**src/rtl/cone_miter_pkg.sv**
```systemverilog
// rtl/cone_miter_pkg.sv - shared widths, result record and cone reduction helper
//
// Purpose: default parameter values for cone_miter_pipe, the per-vector result
// record layout, and the masked XOR/XNOR reduction used by every cone channel.
// Ports: none (package).

package cone_miter_pkg;

  localparam int IN_W_DEF   = 12;
  localparam int OUT_W_DEF  = 4;
  localparam int STAGES_DEF = 2;
  localparam int CNT_W_DEF  = 16;

  // Widest input vector the reduction helper accepts; narrower vectors are
  // zero-extended by the caller, which leaves the parity unchanged.
  localparam int MAX_IN_W = 64;

  // Result record at default widths; the top declares the same layout sized
  // by its own parameters.
  typedef struct packed {
    logic [OUT_W_DEF-1:0] val;
    logic [OUT_W_DEF-1:0] mis;
    logic [CNT_W_DEF-1:0] idx;
  } cone_res_t;

  // Parity of the selected bits, optionally inverted (XNOR tree when inv=1).
  // An empty mask reduces to 0, so the result is simply inv.
  function automatic logic xnor_reduce(input logic [MAX_IN_W-1:0] vec,
                                       input logic [MAX_IN_W-1:0] mask,
                                       input logic                inv);
    return (^(vec & mask)) ^ inv;
  endfunction

endpackage

```
**src/rtl/cone_pipe_slice.sv**
```systemverilog
// rtl/cone_pipe_slice.sv - one valid/ready pipeline register slice
//
// Purpose: single-entry register slice; loads when empty or when its content
// is being taken downstream in the same cycle, so bubbles collapse and a full
// chain sustains one transfer per cycle.
// Ports:
//   clk, rst_n           clock, asynchronous active-low reset
//   in_valid/in_ready    upstream handshake, in_data payload
//   out_valid/out_ready  downstream handshake, out_data payload

module cone_pipe_slice
  import cone_miter_pkg::*;
#(
  parameter int W = 8
) (
  input  logic         clk,
  input  logic         rst_n,
  input  logic         in_valid,
  output logic         in_ready,
  input  logic [W-1:0] in_data,
  output logic         out_valid,
  input  logic         out_ready,
  output logic [W-1:0] out_data
);

  logic         valid_q, valid_d;
  logic [W-1:0] data_q, data_d;

  // Ready depends only on local state and downstream ready, never on in_valid.
  assign in_ready = !valid_q || out_ready;

  always_comb begin
    valid_d = valid_q;
    data_d  = data_q;
    if (in_ready) begin
      valid_d = in_valid;
      if (in_valid) begin
        data_d = in_data;
      end
    end
  end

  always_ff @(posedge clk or negedge rst_n) begin
    if (!rst_n) begin
      valid_q <= 1'b0;
      data_q  <= '0;
    end else begin
      valid_q <= valid_d;
      data_q  <= data_d;
    end
  end

  assign out_valid = valid_q;
  assign out_data  = data_q;

endmodule

```
**src/rtl/cone_miter_pipe.sv**
```systemverilog
// rtl/cone_miter_pipe.sv - streaming parity-cone evaluator and miter checker
//
// Purpose: evaluates OUT_W masked XOR/XNOR cones per accepted input vector,
// compares them against the supplied expected vector, and carries the result
// with its vector index through STAGES register slices. Mismatching results
// are counted (saturating) and the index of the first one is captured.
// Ports:
//   clk, rst_n                  clock, asynchronous active-low reset
//   cfg_mask, cfg_inv           per-channel input selection and inversion
//   clr                         synchronous clear of mis_cnt / first-mismatch
//   in_valid/in_ready           input handshake; in_vec, in_exp payload
//   out_valid/out_ready         output handshake; out_val, out_mis, out_idx
//   mis_cnt                     mismatching results delivered, saturating
//   first_mis_vld/idx           first mismatching result since reset/clr
//   busy                        any slice holds valid data

module cone_miter_pipe
  import cone_miter_pkg::*;
#(
  parameter int IN_W   = IN_W_DEF,
  parameter int OUT_W  = OUT_W_DEF,
  parameter int STAGES = STAGES_DEF,
  parameter int CNT_W  = CNT_W_DEF
) (
  input  logic                  clk,
  input  logic                  rst_n,
  input  logic [OUT_W*IN_W-1:0] cfg_mask,
  input  logic [OUT_W-1:0]      cfg_inv,
  input  logic                  clr,
  input  logic                  in_valid,
  output logic                  in_ready,
  input  logic [IN_W-1:0]       in_vec,
  input  logic [OUT_W-1:0]      in_exp,
  output logic                  out_valid,
  input  logic                  out_ready,
  output logic [OUT_W-1:0]      out_val,
  output logic [OUT_W-1:0]      out_mis,
  output logic [CNT_W-1:0]      out_idx,
  output logic [CNT_W-1:0]      mis_cnt,
  output logic                  first_mis_vld,
  output logic [CNT_W-1:0]      first_mis_idx,
  output logic                  busy
);

  // Same layout as cone_res_t, sized by this instance's parameters.
  typedef struct packed {
    logic [OUT_W-1:0] val;
    logic [OUT_W-1:0] mis;
    logic [CNT_W-1:0] idx;
  } res_t;

  localparam int RES_W = $bits(res_t);

  logic [CNT_W-1:0] idx_q, idx_d;
  logic [CNT_W-1:0] mis_cnt_q, mis_cnt_d;
  logic             first_vld_q, first_vld_d;
  logic [CNT_W-1:0] first_idx_q, first_idx_d;

  logic [OUT_W-1:0] cone_val;
  res_t             res_in;
  res_t             res_out;
  logic             in_fire;
  logic             out_fire;

  // Element s is the input side of slice s; element STAGES is the output.
  logic [STAGES:0]  stg_valid;
  logic [STAGES:0]  stg_ready;
  logic [RES_W-1:0] stg_data [STAGES+1];

  // Cone evaluation sits ahead of slice 0, so the accept-to-output latency
  // is exactly the number of slices.
  for (genvar k = 0; k < OUT_W; k++) begin : g_cone
    assign cone_val[k] = xnor_reduce(MAX_IN_W'(in_vec),
                                     MAX_IN_W'(cfg_mask[k*IN_W +: IN_W]),
                                     cfg_inv[k]);
  end

  always_comb begin
    res_in     = '0;
    res_in.val = cone_val;
    res_in.mis = cone_val ^ in_exp;
    res_in.idx = idx_q;
  end

  assign stg_valid[0]      = in_valid;
  assign stg_data[0]       = res_in;
  assign in_ready          = stg_ready[0];
  assign stg_ready[STAGES] = out_ready;

  for (genvar s = 0; s < STAGES; s++) begin : g_stage
    cone_pipe_slice #(
      .W (RES_W)
    ) u_slice (
      .clk       (clk),
      .rst_n     (rst_n),
      .in_valid  (stg_valid[s]),
      .in_ready  (stg_ready[s]),
      .in_data   (stg_data[s]),
      .out_valid (stg_valid[s+1]),
      .out_ready (stg_ready[s+1]),
      .out_data  (stg_data[s+1])
    );
  end

  assign res_out   = res_t'(stg_data[STAGES]);
  assign out_valid = stg_valid[STAGES];
  assign out_val   = res_out.val;
  assign out_mis   = res_out.mis;
  assign out_idx   = res_out.idx;
  assign busy      = |stg_valid[STAGES:1];

  assign in_fire  = in_valid && in_ready;
  assign out_fire = out_valid && out_ready;

  always_comb begin
    idx_d       = idx_q;
    mis_cnt_d   = mis_cnt_q;
    first_vld_d = first_vld_q;
    first_idx_d = first_idx_q;

    if (in_fire) begin
      idx_d = idx_q + CNT_W'(1);
    end

    // clr takes priority: a mismatch leaving in the clr cycle is dropped.
    if (clr) begin
      mis_cnt_d   = '0;
      first_vld_d = 1'b0;
      first_idx_d = '0;
    end else if (out_fire && (|res_out.mis)) begin
      if (mis_cnt_q != '1) begin
        mis_cnt_d = mis_cnt_q + CNT_W'(1);
      end
      if (!first_vld_q) begin
        first_vld_d = 1'b1;
        first_idx_d = res_out.idx;
      end
    end
  end

  always_ff @(posedge clk or negedge rst_n) begin
    if (!rst_n) begin
      idx_q       <= '0;
      mis_cnt_q   <= '0;
      first_vld_q <= 1'b0;
      first_idx_q <= '0;
    end else begin
      idx_q       <= idx_d;
      mis_cnt_q   <= mis_cnt_d;
      first_vld_q <= first_vld_d;
      first_idx_q <= first_idx_d;
    end
  end

  assign mis_cnt       = mis_cnt_q;
  assign first_mis_vld = first_vld_q;
  assign first_mis_idx = first_idx_q;

endmodule

```
**config.mk**
```make
export PLATFORM = asap7
export DESIGN_NAME = cone_miter_pipe
export DESIGN_NICKNAME = d
export VERILOG_FILES = /design/src/rtl/cone_miter_pkg.sv /design/src/rtl/cone_pipe_slice.sv /design/src/rtl/cone_miter_pipe.sv
export SDC_FILE = /design/constraint.sdc
export NUM_CORES = 1
export LEC_CHECK = 0
export BUFFER_PORTS_ARGS = -buffer_cell BUFx2_ASAP7_75t_R
export CORE_MARGIN = 1
export CORE_UTILIZATION = 50
export CORNER = WC
export DETAILED_ROUTE_END_ITERATION = 8
export PLACE_DENSITY = 0.75
export SETUP_SLACK_MARGIN = 50.0
export SYNTH_ARGS = -nofsm -noshare
export SYNTH_HDL_FRONTEND = slang
export SYNTH_SLANG_ARGS = --single-unit
```
**constraint.sdc**
```tcl
# times in ps, capacitances in fF
create_clock -name clk -period 1101 [get_ports clk]
set_input_delay 110.1 -clock clk [delete_from_list [all_inputs] [get_ports clk]]
set_output_delay 110.1 -clock clk [all_outputs]
set_load 5 [all_outputs]
```
Word level (Yosys, flattened, before mapping) --
Cells that the tools add are included.
Storage, ports and cells: output and inout bits 60, word-level logic and storage cells 48, bits of input ports 73, bits in registers 99
Cells by class: add/subtract/negate cells 2, bitwise logic cells 9, reductions and logical operators 19, equality and inequality tests 2, muxes and demuxes 8
Operators by type and width (number):
- $reduce_xor A64 Y1 | 4
- $mux W16 | 6
- $and A12 B12 Y12 | 4
- $add A16 B1 Y16 const B | 2
- $ne A16 B16 Y1 const B | 1
- $reduce_and A2 Y1 | 4
- $reduce_bool A2 Y1 | 2
- $reduce_or A4 Y1 | 1
- $xor A1 B1 Y1 | 4
- $xor A4 B4 Y4 | 1
- $logic_and A1 B1 Y1 | 3
- $logic_not A1 Y1 | 2
- $logic_or A1 B1 Y1 | 2
- $mux W1 | 2
- $ne A2 B2 Y1 const B | 1
- $reduce_or A2 Y1 | 1

Longest topological paths before layout --
Gate-level depths: netlist of the first run.
depth in word-level cells 4, depth in mapped cells 8, mapped depth without buffers 7

By module --
Synthesis of the first run repeated with hierarchy kept, for this count alone.
Second synthesis, totals: cell total of the unflattened synthesis 579, area, all modules 83.339 sq um
Modules (own cells, without submodules):
- cone_miter_pipe | cells each 353, sequential area each 18.575 sq um, times used 1, area an instance 48.843 sq um
- cone_pipe_slice | cells each 113, sequential area each 9.477 sq um, times used 2, area an instance 17.248 sq um

Worst setup path after synthesis of the first run --
OpenSTA, ideal clock, no wires.
kind reg2reg, from reg g_stage[1].u_slice.valid_q, to reg idx_q[15], slack 488.9 ps, data required time 1066.8 ps, clock period less this slack 612.1 ps, stages on the path, launching flop included 9, path buffers 1, library setup time 34.2 ps, data arrival time 577.9 ps, cells stage by stage DFFASRHQNx1 > OR3x1 > BUFx3 > NAND2x1 > OR4x1 > OR5x1 > OR5x1 > OR3x1 > XOR2x2
Between the ends: word-level cells in the longest chain between the ends 4
RTL lines:
- start: declaration | line cone_pipe_slice.sv:26 | logic valid_q, valid_d;
- start signal: assignment | line cone_pipe_slice.sv:48 | valid_q <= valid_d;
- $logic_not A1 Y1 | line cone_pipe_slice.sv:30 | assign in_ready = !valid_q || out_ready;
- $logic_or A1 B1 Y1 (2 in series) | line cone_pipe_slice.sv:30
- $logic_and A1 B1 Y1 | line cone_miter_pipe.sv:112 | assign in_fire = in_valid && in_ready;
- end signal: assignment | line cone_miter_pipe.sv:148 | idx_q <= idx_d;
- end: declaration | line cone_miter_pipe.sv:54 | logic [CNT_W-1:0] idx_q, idx_d;
Every way passes these cells. A chain may end at the register's enable or synchronous reset.

Worst setup path after layout of the first run --
Same ends and word-level chain as after synthesis.

==> results.md, run 1 <==
* Status: finished clean
* Sw Share at 35.8%
* Clock share of power at 16.4%
* Element type at the critical path start: register
* Pint at 0.189 mW
* Routed via count at 5092
* Simple-gate share of the synthesized area at 17.7%
* Hpwl dp at 1100 µm
* Max-cap violations at 0
* I/O pin count at 133
* Avg Cell Area, Syn at 0.150 µm²
* Routed Wire Length at 1370 µm
* Crit path launch: g_stage[1].u_slice.out_valid
* Peak supply drop at 0.000976 V
* Mapped cell area at 78.6 µm²
* Endpoints failing hold at 0
* Clock buffer depth at 2
* P per Cell Area at 3120 nW/µm²
* Pre-Repair DR Iteration Count at 2
* Compound-cell area share of the yosys netlist at 13.2%
* Max Fclk at 1280 MHz
* Global-route wire length before repair at 2250 µm
* Sequential fraction of the synthesis area at 47.7%
* Antenna viol nets, final at 0
* Worst-margin pin slew at 258 ps
* Cts repair resizes at 0
* Via density at 6.15
* Arrival @ worst endpoint at 849 ps
* Drt first-iter violations at 156
* Synth area leader: DFFASRHQNx1
* Post-route clock period utilization at 70.8%
* Die W at 14.5 µm
* Synth warnings at 1
* Final setup viols at 0
* WL M2 at 470 µm
* Routed wire per std cell at 1.65 µm
* Top cells by area, synth: DFFASRHQNx1, XNOR2x2, AND2x2, NAND2x1, INVx1
* PortBufs at 132
* Mapped Cells at 523
* Sw power at 0.106 mW
* Final #Nets at 804
* M4 wire len at 171 µm
* Area of the core at 155 µm²
* Worst skew pair latency at 98 ps
* GP Congestion at 0.565
* Fin crit period at 780 ps
* Routed wl M3 at 665 µm
* Adder-Cell Fraction of Synth Area at 0%
* Num rows at 46
* Largest net degree at the start of global routing at 62
* Hold Crit Start: out_ready
* Die ar. at 211 µm²
* Postcts setup bufs at 0
* CP Capture Type: register
* Number of synthesized register bits at 99
* Worst Hold Class: input port to register
* Worst-path clk slew at 46 ps
* CTS Hold Buffers Added at 0
* Vias in the first global route at 4830
* Synth top area share at 47.7%
* Total GRT Usage at 8.22%
* Final slew viol count at 0
* Root buffer cell: BUFx4
* Worst hold slack at 22.0 ps
* Sequential Power Share at 44.7%
* Pleak at 894 nW
* GRT overflow at 0
* P&R area growth vs syn at 20.4%
* WP data required at 1170 ps
* CTS tree: built
* CP Class: register to register
* Max H-tree Level at 3
* Antenna Cells at 0
* Worst-path maximum fanout at 23
* DRC Markers at 0
* Number of distinct library cells after synthesis at 24
* Clock Skew at 8.09 ps
* Reg2Reg Launch Point: g_stage[1].u_slice.out_valid
* Num CTS Buffers at 9
* # clock sinks at 99
* Setup_tns at 0 ps
* Die height at 14.5 µm
* Setup repair after global routing missed its margin: no
* Slew HR at 19.3%
* Initial Util at 50.8%
* Comb pwr share at 38.9%
* XOR/XNOR share of the synthesized area at 14.3%
* Tot Pwr at 0.296 mW
* Share of layout cells above drive strength 1 at 44.2%
* Largest family of logic cells by synthesized area: simple AND/OR/NAND/NOR gates
registers in the layout, indices dropped and copies added (netlist names):
signal / cells
g_stage.u_slice.out_data: 48
mis_cnt: 16
g_stage.u_slice.out_valid: 2
first_mis_idx: 16
first_mis_vld: 1
idx_q: 16
synth_stat cells:
cell	n
AND2x2	53
AND3x1	22
AND4x1	1
AO21x1	22
AOI211x1	1
AOI21x1	21
BUFx2	37
BUFx3	1
DFFASRHQNx1	99
INVx1	62
NAND2x1	42
NOR2x1	7
NOR3x1	1
OA211x2	17
OA21x2	26
OAI21x1	9
OAI22x1	1
OR2x2	6
OR3x1	12
OR4x1	9
OR5x1	3
TIEHIx1	1
XNOR2x2	61
XOR2x2	9
critical path: stages (launching register included):
cell         delay [ps]
DFFASRHQNx1         126
OR3x1               114
NAND2x1              28
BUFx2                86
OR4x1                92
OR5x1                98
OR5x1                94
OR3x1                57
XOR2x2               53
area by class of cell:
cell class,instances,area (µm²)
well taps,92,2.68
tie cells,99,4.33
inverters,62,2.71
clock inverters,5,0.510
repair buffers,137,10.0
flip-flops and latches,99,37.5
multi-input cells,323,35.6
clock buffers,11,1.33
fillers,788,60.2
power by group through the flow:
stage | registers (mW) | clock network [mW] | logic [mW]
floorplan | 0.131 | 0 | 0.0947
global placement | 0.134 | 0 | 0.114
detailed placement | 0.135 | 0 | 0.116
CTS | 0.132 | 0.0493 | 0.116
global route | 0.134 | 0.0520 | 0.120
finish | 0.132 | 0.0486 | 0.115
final timing paths:
kind                                                  end  depth (start not counted)  slack [ps]
min in group asynchronous               first_mis_idx[11]                          1          42
max                                             idx_q[15]                          8         321
max reg2reg                                     idx_q[15]                          8         321
min                          g_stage[1].u_slice.out_valid                          2          22
max in group asynchronous                first_mis_idx[5]                          2         831
min reg2reg                g_stage[0].u_slice.out_data[0]                          1          86
stage by stage:
stage                     cells  setup slack [ps]  instance area (µm²)  util (%)
after floorplan             621               489                 82.9         -
after global placement      812               330                 92.8      59.9
after detailed placement    812               318                 92.8      59.9
after CTS                   828               322                 94.7      61.1
after global routing        828               298                 94.7      61.1
final                       828               321                 94.7      61.1
placed cells by master (no fill, tap or decap), types with 7 or more instances in the layout:
master	instances
XOR2x2	9
AND2x2	53
INVx1	62
DFFASRHQNx1	99
BUFx2	135
NAND2x1	42
OAI21x1	9
OA211x2	17
TIEHIx1	99
BUFx4	10
OR3x1	12
NOR2x1	7
AOI21x1	21
AO21x1	22
AND3x1	22
OR4x1	9
XNOR2x2	61
OA21x2	26
cells by family (layout without fill, tap and decap cells):
family / count (synthesis) / in the layout
buf+inv: 100 / 215
other cells: 1 / 99
flops: 99 / 99
compound gates: 97 / 97
xor+xnor: 70 / 70
simple gates: 156 / 156
layer usage:
layer,vias to the layer above,GRT usage [%],share of wire (%)
M1,1968,-,-
M2,2732,17.7,34
M3,321,15.8,49
M4,71,3.85,13
M5,0,3.09,4.3
M6,0,0,0
M7,-,0,0
(Power assumes the default switching activity.)
==> run 2, diff against run 1 <==
Settings changed: PLACE_DENSITY 0.75 to 0.78.
Clock period 1101 ps to 680 ps, I/O delays scaled along.
==> results.md, run 2 (synthesis results as in run 1) <==
* Hold Path Stages at 3 (+1)
* Die height at 14.5 µm (unchanged)
* Vias in the first global route at 4874 (+0.91%)
* Global-route wire length before repair at 2250 µm (+0.31%)
* Slew HR at 10.9% (-8.4 points)
* Die W at 14.5 µm (unchanged)
* Pre-Repair DR Iteration Count at 3 (+1)
* DRC Markers at 0 (unchanged)
* Initial Util at 50.8% (unchanged)
* Drt first-iter violations at 152 (-2.6%)
* Tot Pwr at 0.473 mW (+60%)
* Clock buffer depth at 2 (unchanged)
* Slowest cell on crit path: DFFASRHQNx1
* Peak supply drop at 0.00151 V (+54%)
* Arrival @ worst endpoint at 668 ps (-181 ps)
* P&R area growth vs syn at 20.5% (about the same)
* GP Congestion at 0.578 (+2.4%)
* Setup repair after global routing missed its margin: no
* # clock sinks at 99 (unchanged)
* Die ar. at 211 µm² (unchanged)
* Fillers at 776 (-1.5%)
* Final slew viol count at 0 (unchanged)
* Largest net degree at the start of global routing at 76 (+23%)
* Routed via count at 5051 (-0.81%)
* Max H-tree Level at 3 (unchanged)
* Hpwl dp at 1090 µm (-0.33%)
* Routed wire per std cell at 1.64 µm (-0.46%)
* Largest register FFs at 48 (unchanged)
* DP Worst Slack at 86.3 ps (-232 ps)
* Max Fclk at 1680 MHz (+31%)
* Routed Wire Length at 1360 µm (-0.22%)
* Most frequent cells in the layout: BUFx2, DFFASRHQNx1, TIEHIx1
* Register-to-Register Path Depth at 7 (-1)
* Total GRT Usage at 8.19% (-0.027 points)
* Pleak at 892 nW (-0.14%)
* P per Cell Area at 4990 nW/µm² (+60%)
* Status: finished clean
* Setup_tns at 0 ps (unchanged)
* Via density at 6.09 (-1.0%)
* Num rows at 46 (unchanged)
* CTS tree: built
* Final Util at 61.1% (about the same)
* GRT overflow at 0 (unchanged)
* Root buffer cell: BUFx4
* Area of the core at 155 µm² (unchanged)
* Worst-path clk slew at 41 ps (-5 ps)
* Final #Nets at 807 (+0.37%)
* PortBufs at 132 (unchanged)
* I/O pin count at 133 (unchanged)
* Element type at the critical path start: register
* Fin crit period at 595 ps (-185 ps)
* Crit path cell chain: OR3x1 -> NAND2x1 -> OR4x1 -> OR5x1 -> OR5x1 -> OR3x1 -> XOR2x2
* Antenna viol nets, final at 0 (unchanged)
* Critical Path Max Stage Delay at 124 ps (about the same)
* Max-cap violations at 0 (unchanged)
* Worst-path maximum fanout at 5 (-78%)
* Worst-margin pin slew at 285 ps (+26.8 ps)
* Endpoints failing hold at 0 (unchanged)
* Commonest non-fill, non-tap cell in the layout: BUFx2
* Num CTS Buffers at 9 (unchanged)
* Final WS setup at 85.1 ps (-236 ps)
* Post-route clock period utilization at 87.5% (+17 points)
* Final setup viols at 0 (unchanged)
* Clock Skew at 6.56 ps (-1.53 ps)
* Worst skew pair latency at 96 ps (-2 ps)
* Share of layout cells above drive strength 1 at 44.3% (+0.15 points)
* WP data required at 753 ps (-417 ps)
* Antenna Cells at 0 (unchanged)
* Worst Hold Class: input port to register
* CP Capture Type: register
* CP Class: register to register
* Cts repair resizes at 0 (unchanged)
[run 2: changes by cell type in the layout (fill, tap and decap cells not counted), sizes merged]
cell / change
INV: -2
BUF: +4
[run 2: what timing repair did]
item	CTS	global route
hold buffers	2	0
setup buffers	0	0
endpoints found under the hold margin	3	0
[run 2: critical path, delay by kind of cell (launching register included)]
family	cells	cell delay (ps)
simple gates	6	394
flops	1	124
xor+xnor	1	53
[run 2: final timing paths]
| check | startpoint | end | slack [ps] |
|---|---|---|---|
| worst min register to register | g_stage[0].u_slice.out_data[0] | g_stage[0].u_slice.out_data[0] | 85 |
| worst max-delay path | g_stage[1].u_slice.out_valid | idx_q[15] | 85 |
| worst min-delay path | in_exp[0] | g_stage[0].u_slice.out_data[16] | 9 |
| min in group asynchronous | rst_n | first_mis_idx[9] | 13 |
| max in group asynchronous | rst_n | idx_q[5] | 483 |
| worst max register to register | g_stage[1].u_slice.out_valid | idx_q[15] | 85 |
[run 2: where the power goes]
group	switching, mW	internal [mW]	total (mW)
clock	0.0427	0.0303	0.0731
combinational	0.0923	0.0931	0.186
sequential	0.0322	0.181	0.214
[run 2: area by class of cell]
class	count	area (µm²)	area share (%)
clock buffers	12	1.37	1.45
well taps	92	2.68	2.83
flip-flops and latches	99	37.5	39.6
clock inverters	3	0.262	0.277
tie cells	99	4.33	4.57
multi-input cells	323	35.6	37.5
repair buffers	140	10.3	10.8
inverters	62	2.71	2.86
[run 2: routing by layer]
| metal | global-route usage [%] | vias to the layer above | share of wire, % | wire (µm) |
|---|---|---|---|---|
| M1 | - | 1973 | - | - |
| M2 | 17.3 | 2701 | 35 | 476 |
| M3 | 16.0 | 310 | 48 | 655 |
| M4 | 3.57 | 67 | 12 | 165 |
| M5 | 3.48 | 0 | 4.8 | 66 |
| M6 | 0 | 0 | 0 | 0 |
| M7 | 0 | - | 0 | 0 |
[run 2: per-stage QoR]
stage          cell area, µm²  cells  hold WS, ps
3_3_place_gp             92.9    813         86.0
5_1_grt                  94.7    830        0.799
4_1_cts                  94.7    830         5.59
2_1_floorplan            82.9    621         39.8
3_5_place_dp             92.9    813         86.4
6_report                 94.7    830         8.72
==> run 3, diff against run 2 <==
Settings changed: ABC_AREA set to 1, BUFFER_PORTS_ARGS -buffer_cell BUFx2_ASAP7_75t_R to not set, DONT_BUFFER_PORTS set to 1, PLACE_DENSITY 0.78 to 0.7.
==> results.md, run 3 <==
* Pleak at 842 nW (-5.6%)
* Setup_tns at 0 ps (unchanged)
* Routed wl M3 at 703 µm (+7.3%)
* Peak supply drop at 0.00117 V (-23%)
* Num rows at 48 (+4.3%)
* Delay-heaviest family, CP: buffers and inverters
* WL M2 at 508 µm (+6.7%)
* M4 wire len at 177 µm (+7.3%)
* Total GRT Usage at 7.77% (-0.42 points)
* Simple-gate share of the synthesized area at 23.0% (+5.2 points)
* Endpoints failing hold at 5 (+5)
* Final slew viol count at 0 (unchanged)
* Avg Cell Area, Syn at 0.144 µm² (-4.2%)
* DRC Markers at 0 (unchanged)
* Postcts setup bufs at 0 (unchanged)
* Clock Skew at 7.25 ps (+0.687 ps)
* Max Fclk at 1770 MHz (+5.4%)
* Die ar. at 234 µm² (+11%)
* CTS tree: built
* Vias in the first global route at 5009 (+2.8%)
* Sequential fraction of the synthesis area at 42.5% (-5.2 points)
* Async SR Flop Fraction at 100% (unchanged)
* CP Capture Type: register
* Number of synthesized register bits at 99 (unchanged)
* Most frequent cells in the layout: DFFASRHQNx1, TIEHIx1, NAND2x1
* Post-route clock period utilization at 83.0% (-4.5 points)
* GRT overflow at 0 (unchanged)
* Global-route wire length before repair at 2330 µm (+3.4%)
* Largest register FFs at 48 (unchanged)
* Setup repair after global routing missed its margin: no
* Worst-path clk slew at 42 ps (+2 ps)
* GP Congestion at 0.576 (-0.33%)
* Drt first-iter violations at 86 (-43%)
* Placed instance area at 93.9 µm² (+1.1%)
* Top-count cell post-synth: DFFASRHQNx1
* Antenna viol nets, final at 0 (unchanged)
* P per Cell Area at 4080 nW/µm² (-18%)
* Failing checks: hold timing
* Fin crit period at 564 ps (-30.4 ps)
* Top FF cell, synth: DFFASRHQNx1
* Clock buffer depth at 2 (unchanged)
* Final WS setup at 116 ps (+30.4 ps)
* Worst hold slack at -6.70 ps (-15.4 ps)
* PortBufs at 0 (-100%)
* Critical Path Max Stage Delay at 125 ps (about the same)
* Max-cap violations at 0 (unchanged)
* Pre-Repair DR Iteration Count at 3 (unchanged)
* Element type at the critical path start: register
* Adder-Cell Fraction of Synth Area at 0% (unchanged)
* Slew HR at 7.97% (-2.9 points)
* Initial Util at 51.5% (+0.73 points)
* Commonest cells post-synth: DFFASRHQNx1, NAND2x1, INVx1
* Compound-cell area share of the yosys netlist at 14.8% (+1.6 points)
* Root buffer cell: BUFx4
* Critical path buffers and inverters at 3 (+3)
* I/O pin count at 133 (unchanged)
* DP Worst Slack at 124 ps (+37.4 ps)
* Final setup viols at 0 (unchanged)
* Routed wire per std cell at 1.75 µm (+6.7%)
* Die W at 15.3 µm (+5.1%)
* Final Util at 56.6% (-4.6 points)
* Worst skew pair latency at 96 ps (about the same)
* Synth top area share at 42.5% (-5.2 points)
* Status: complete, but fails checks
* Worst-margin pin slew at 294 ps (+9.40 ps)
* Number of distinct library cells after synthesis at 32 (+33%)
* Via density at 6.38 (+4.8%)
* Max H-tree Level at 3 (unchanged)
* Mapped cell area at 88.3 µm² (+12%)
* Slowest cell on crit path: DFFASRHQNx1
* Top cells by area, synth: DFFASRHQNx1, XOR2x2, NAND2x1, NOR2x1, AO21x1
* Worst-path maximum fanout at 21 (+16)
* WP data required at 749 ps (-5 ps)
* XOR/XNOR share of the synthesized area at 12.7% (-1.6 points)
* Hpwl dp at 1160 µm (+5.8%)
* Routed via count at 5270 (+4.3%)
* Area of the core at 171 µm² (+11%)
* CP Class: register to register
* Synth area leader: DFFASRHQNx1
* Routed Wire Length at 1450 µm (+6.2%)
* Largest family of logic cells by synthesized area: simple AND/OR/NAND/NOR gates
* Worst Hold Class: input port to async pin
* Arrival @ worst endpoint at 633 ps (-35 ps)
* Final #Nets at 798 (-1.1%)
* Num CTS Buffers at 9 (unchanged)
* Mapped Cells at 613 (+17%)
* Share of layout cells above drive strength 1 at 20.4% (-24 points)
* Largest net degree at the start of global routing at 100 (+32%)
* Antenna Cells at 0 (unchanged)
* Synth warnings at 1 (unchanged)
* Crit path cell chain: INVx2 -> AND2x4 -> INVx4 -> NOR2x2 -> AND3x2 -> AO22x2 -> BUFx6f -> NAND2x1 -> OAI21x1
* Final instance area at 97.0 µm² (+2.4%)
* P&R area growth vs syn at 9.91%
* # clock sinks at 99 (unchanged)
* Die height at 15.3 µm (+5.1%)
==> run 3: cell types whose count changed in the layout (fill, tap and decap cells not counted), moves of 45 or more <==
cell | previous run | this run
BUFx2 | 138 | 20
AND2x2 | 53 | 8
XNOR2x2 | 61 | 14
NAND2x1 | 42 | 90
NOR2x1 | 7 | 64
XOR2x2 | 9 | 56
==> run 3: stage by stage <==
stage / std cells / total power [mW]
after floorplan: 711 / 0.307
after global placement: 794 / 0.315
after detailed placement: 794 / 0.318
after CTS: 823 / 0.399
after global routing: 826 / 0.411
final: 826 / 0.396
==> run 3: cell type report <==
cell class / instances / area, µm²
fill: 886 / 74.4
multi-input combinational: 403 / 44.6
sequential: 99 / 37.5
tie: 99 / 4.33
inverter: 92 / 4.20
tap: 96 / 2.80
timing repair buffer: 21 / 1.72
clock buffer: 14 / 1.65
clock inverter: 2 / 0.190
==> run 3: routing by layer <==
layer	GRT usage (%)	part of all wire (%)
M2	16.2	35
M3	15.7	49
M4	3.86	12
M5	2.38	4.0
M6	0	0
M7	0	0
==> run 3: cell families after synthesis <==
| group | Yosys count |
|---|---|
| AO/OA/AOI/OAI | 121 |
| buffers and inverters | 110 |
| AND/OR/NAND/NOR | 212 |
| XOR/XNOR | 70 |
| other | 1 |
| flip-flops | 99 |
==> run 3: what timing repair did <==
item | CTS | global route
hold buffers | 13 | 3
endpoints found under the setup margin | 0 | 0
hold endpoints to repair | 109 | 3
==> run 3: path summary, 6_finish.rpt <==
kind | slack, ps | from | depth (start not counted) | endpoint
setup / recovery | 116 | mis_cnt[2] | 9 | mis_cnt[0]
hold / removal | -7 | rst_n | 2 | mis_cnt[8]
setup reg to reg | 116 | mis_cnt[2] | 9 | mis_cnt[0]
hold reg to reg | 86 | g_stage[0].u_slice.out_data[11] | 1 | g_stage[0].u_slice.out_data[11]
max in group asynchronous | 571 | rst_n | 2 | idx_q[9]
min in group clk | 5 | clr | 3 | mis_cnt[13]
==> run 3: where the power goes <==
group / leakage (nW) / switching, mW / internal (mW) / total, mW
clock network: 31.7 / 0.0425 / 0.0358 / 0.0783
logic: 593 / 0.0907 / 0.0579 / 0.149
registers: 218 / 0.0206 / 0.148 / 0.169
total: 842 / 0.154 / 0.241 / 0.396
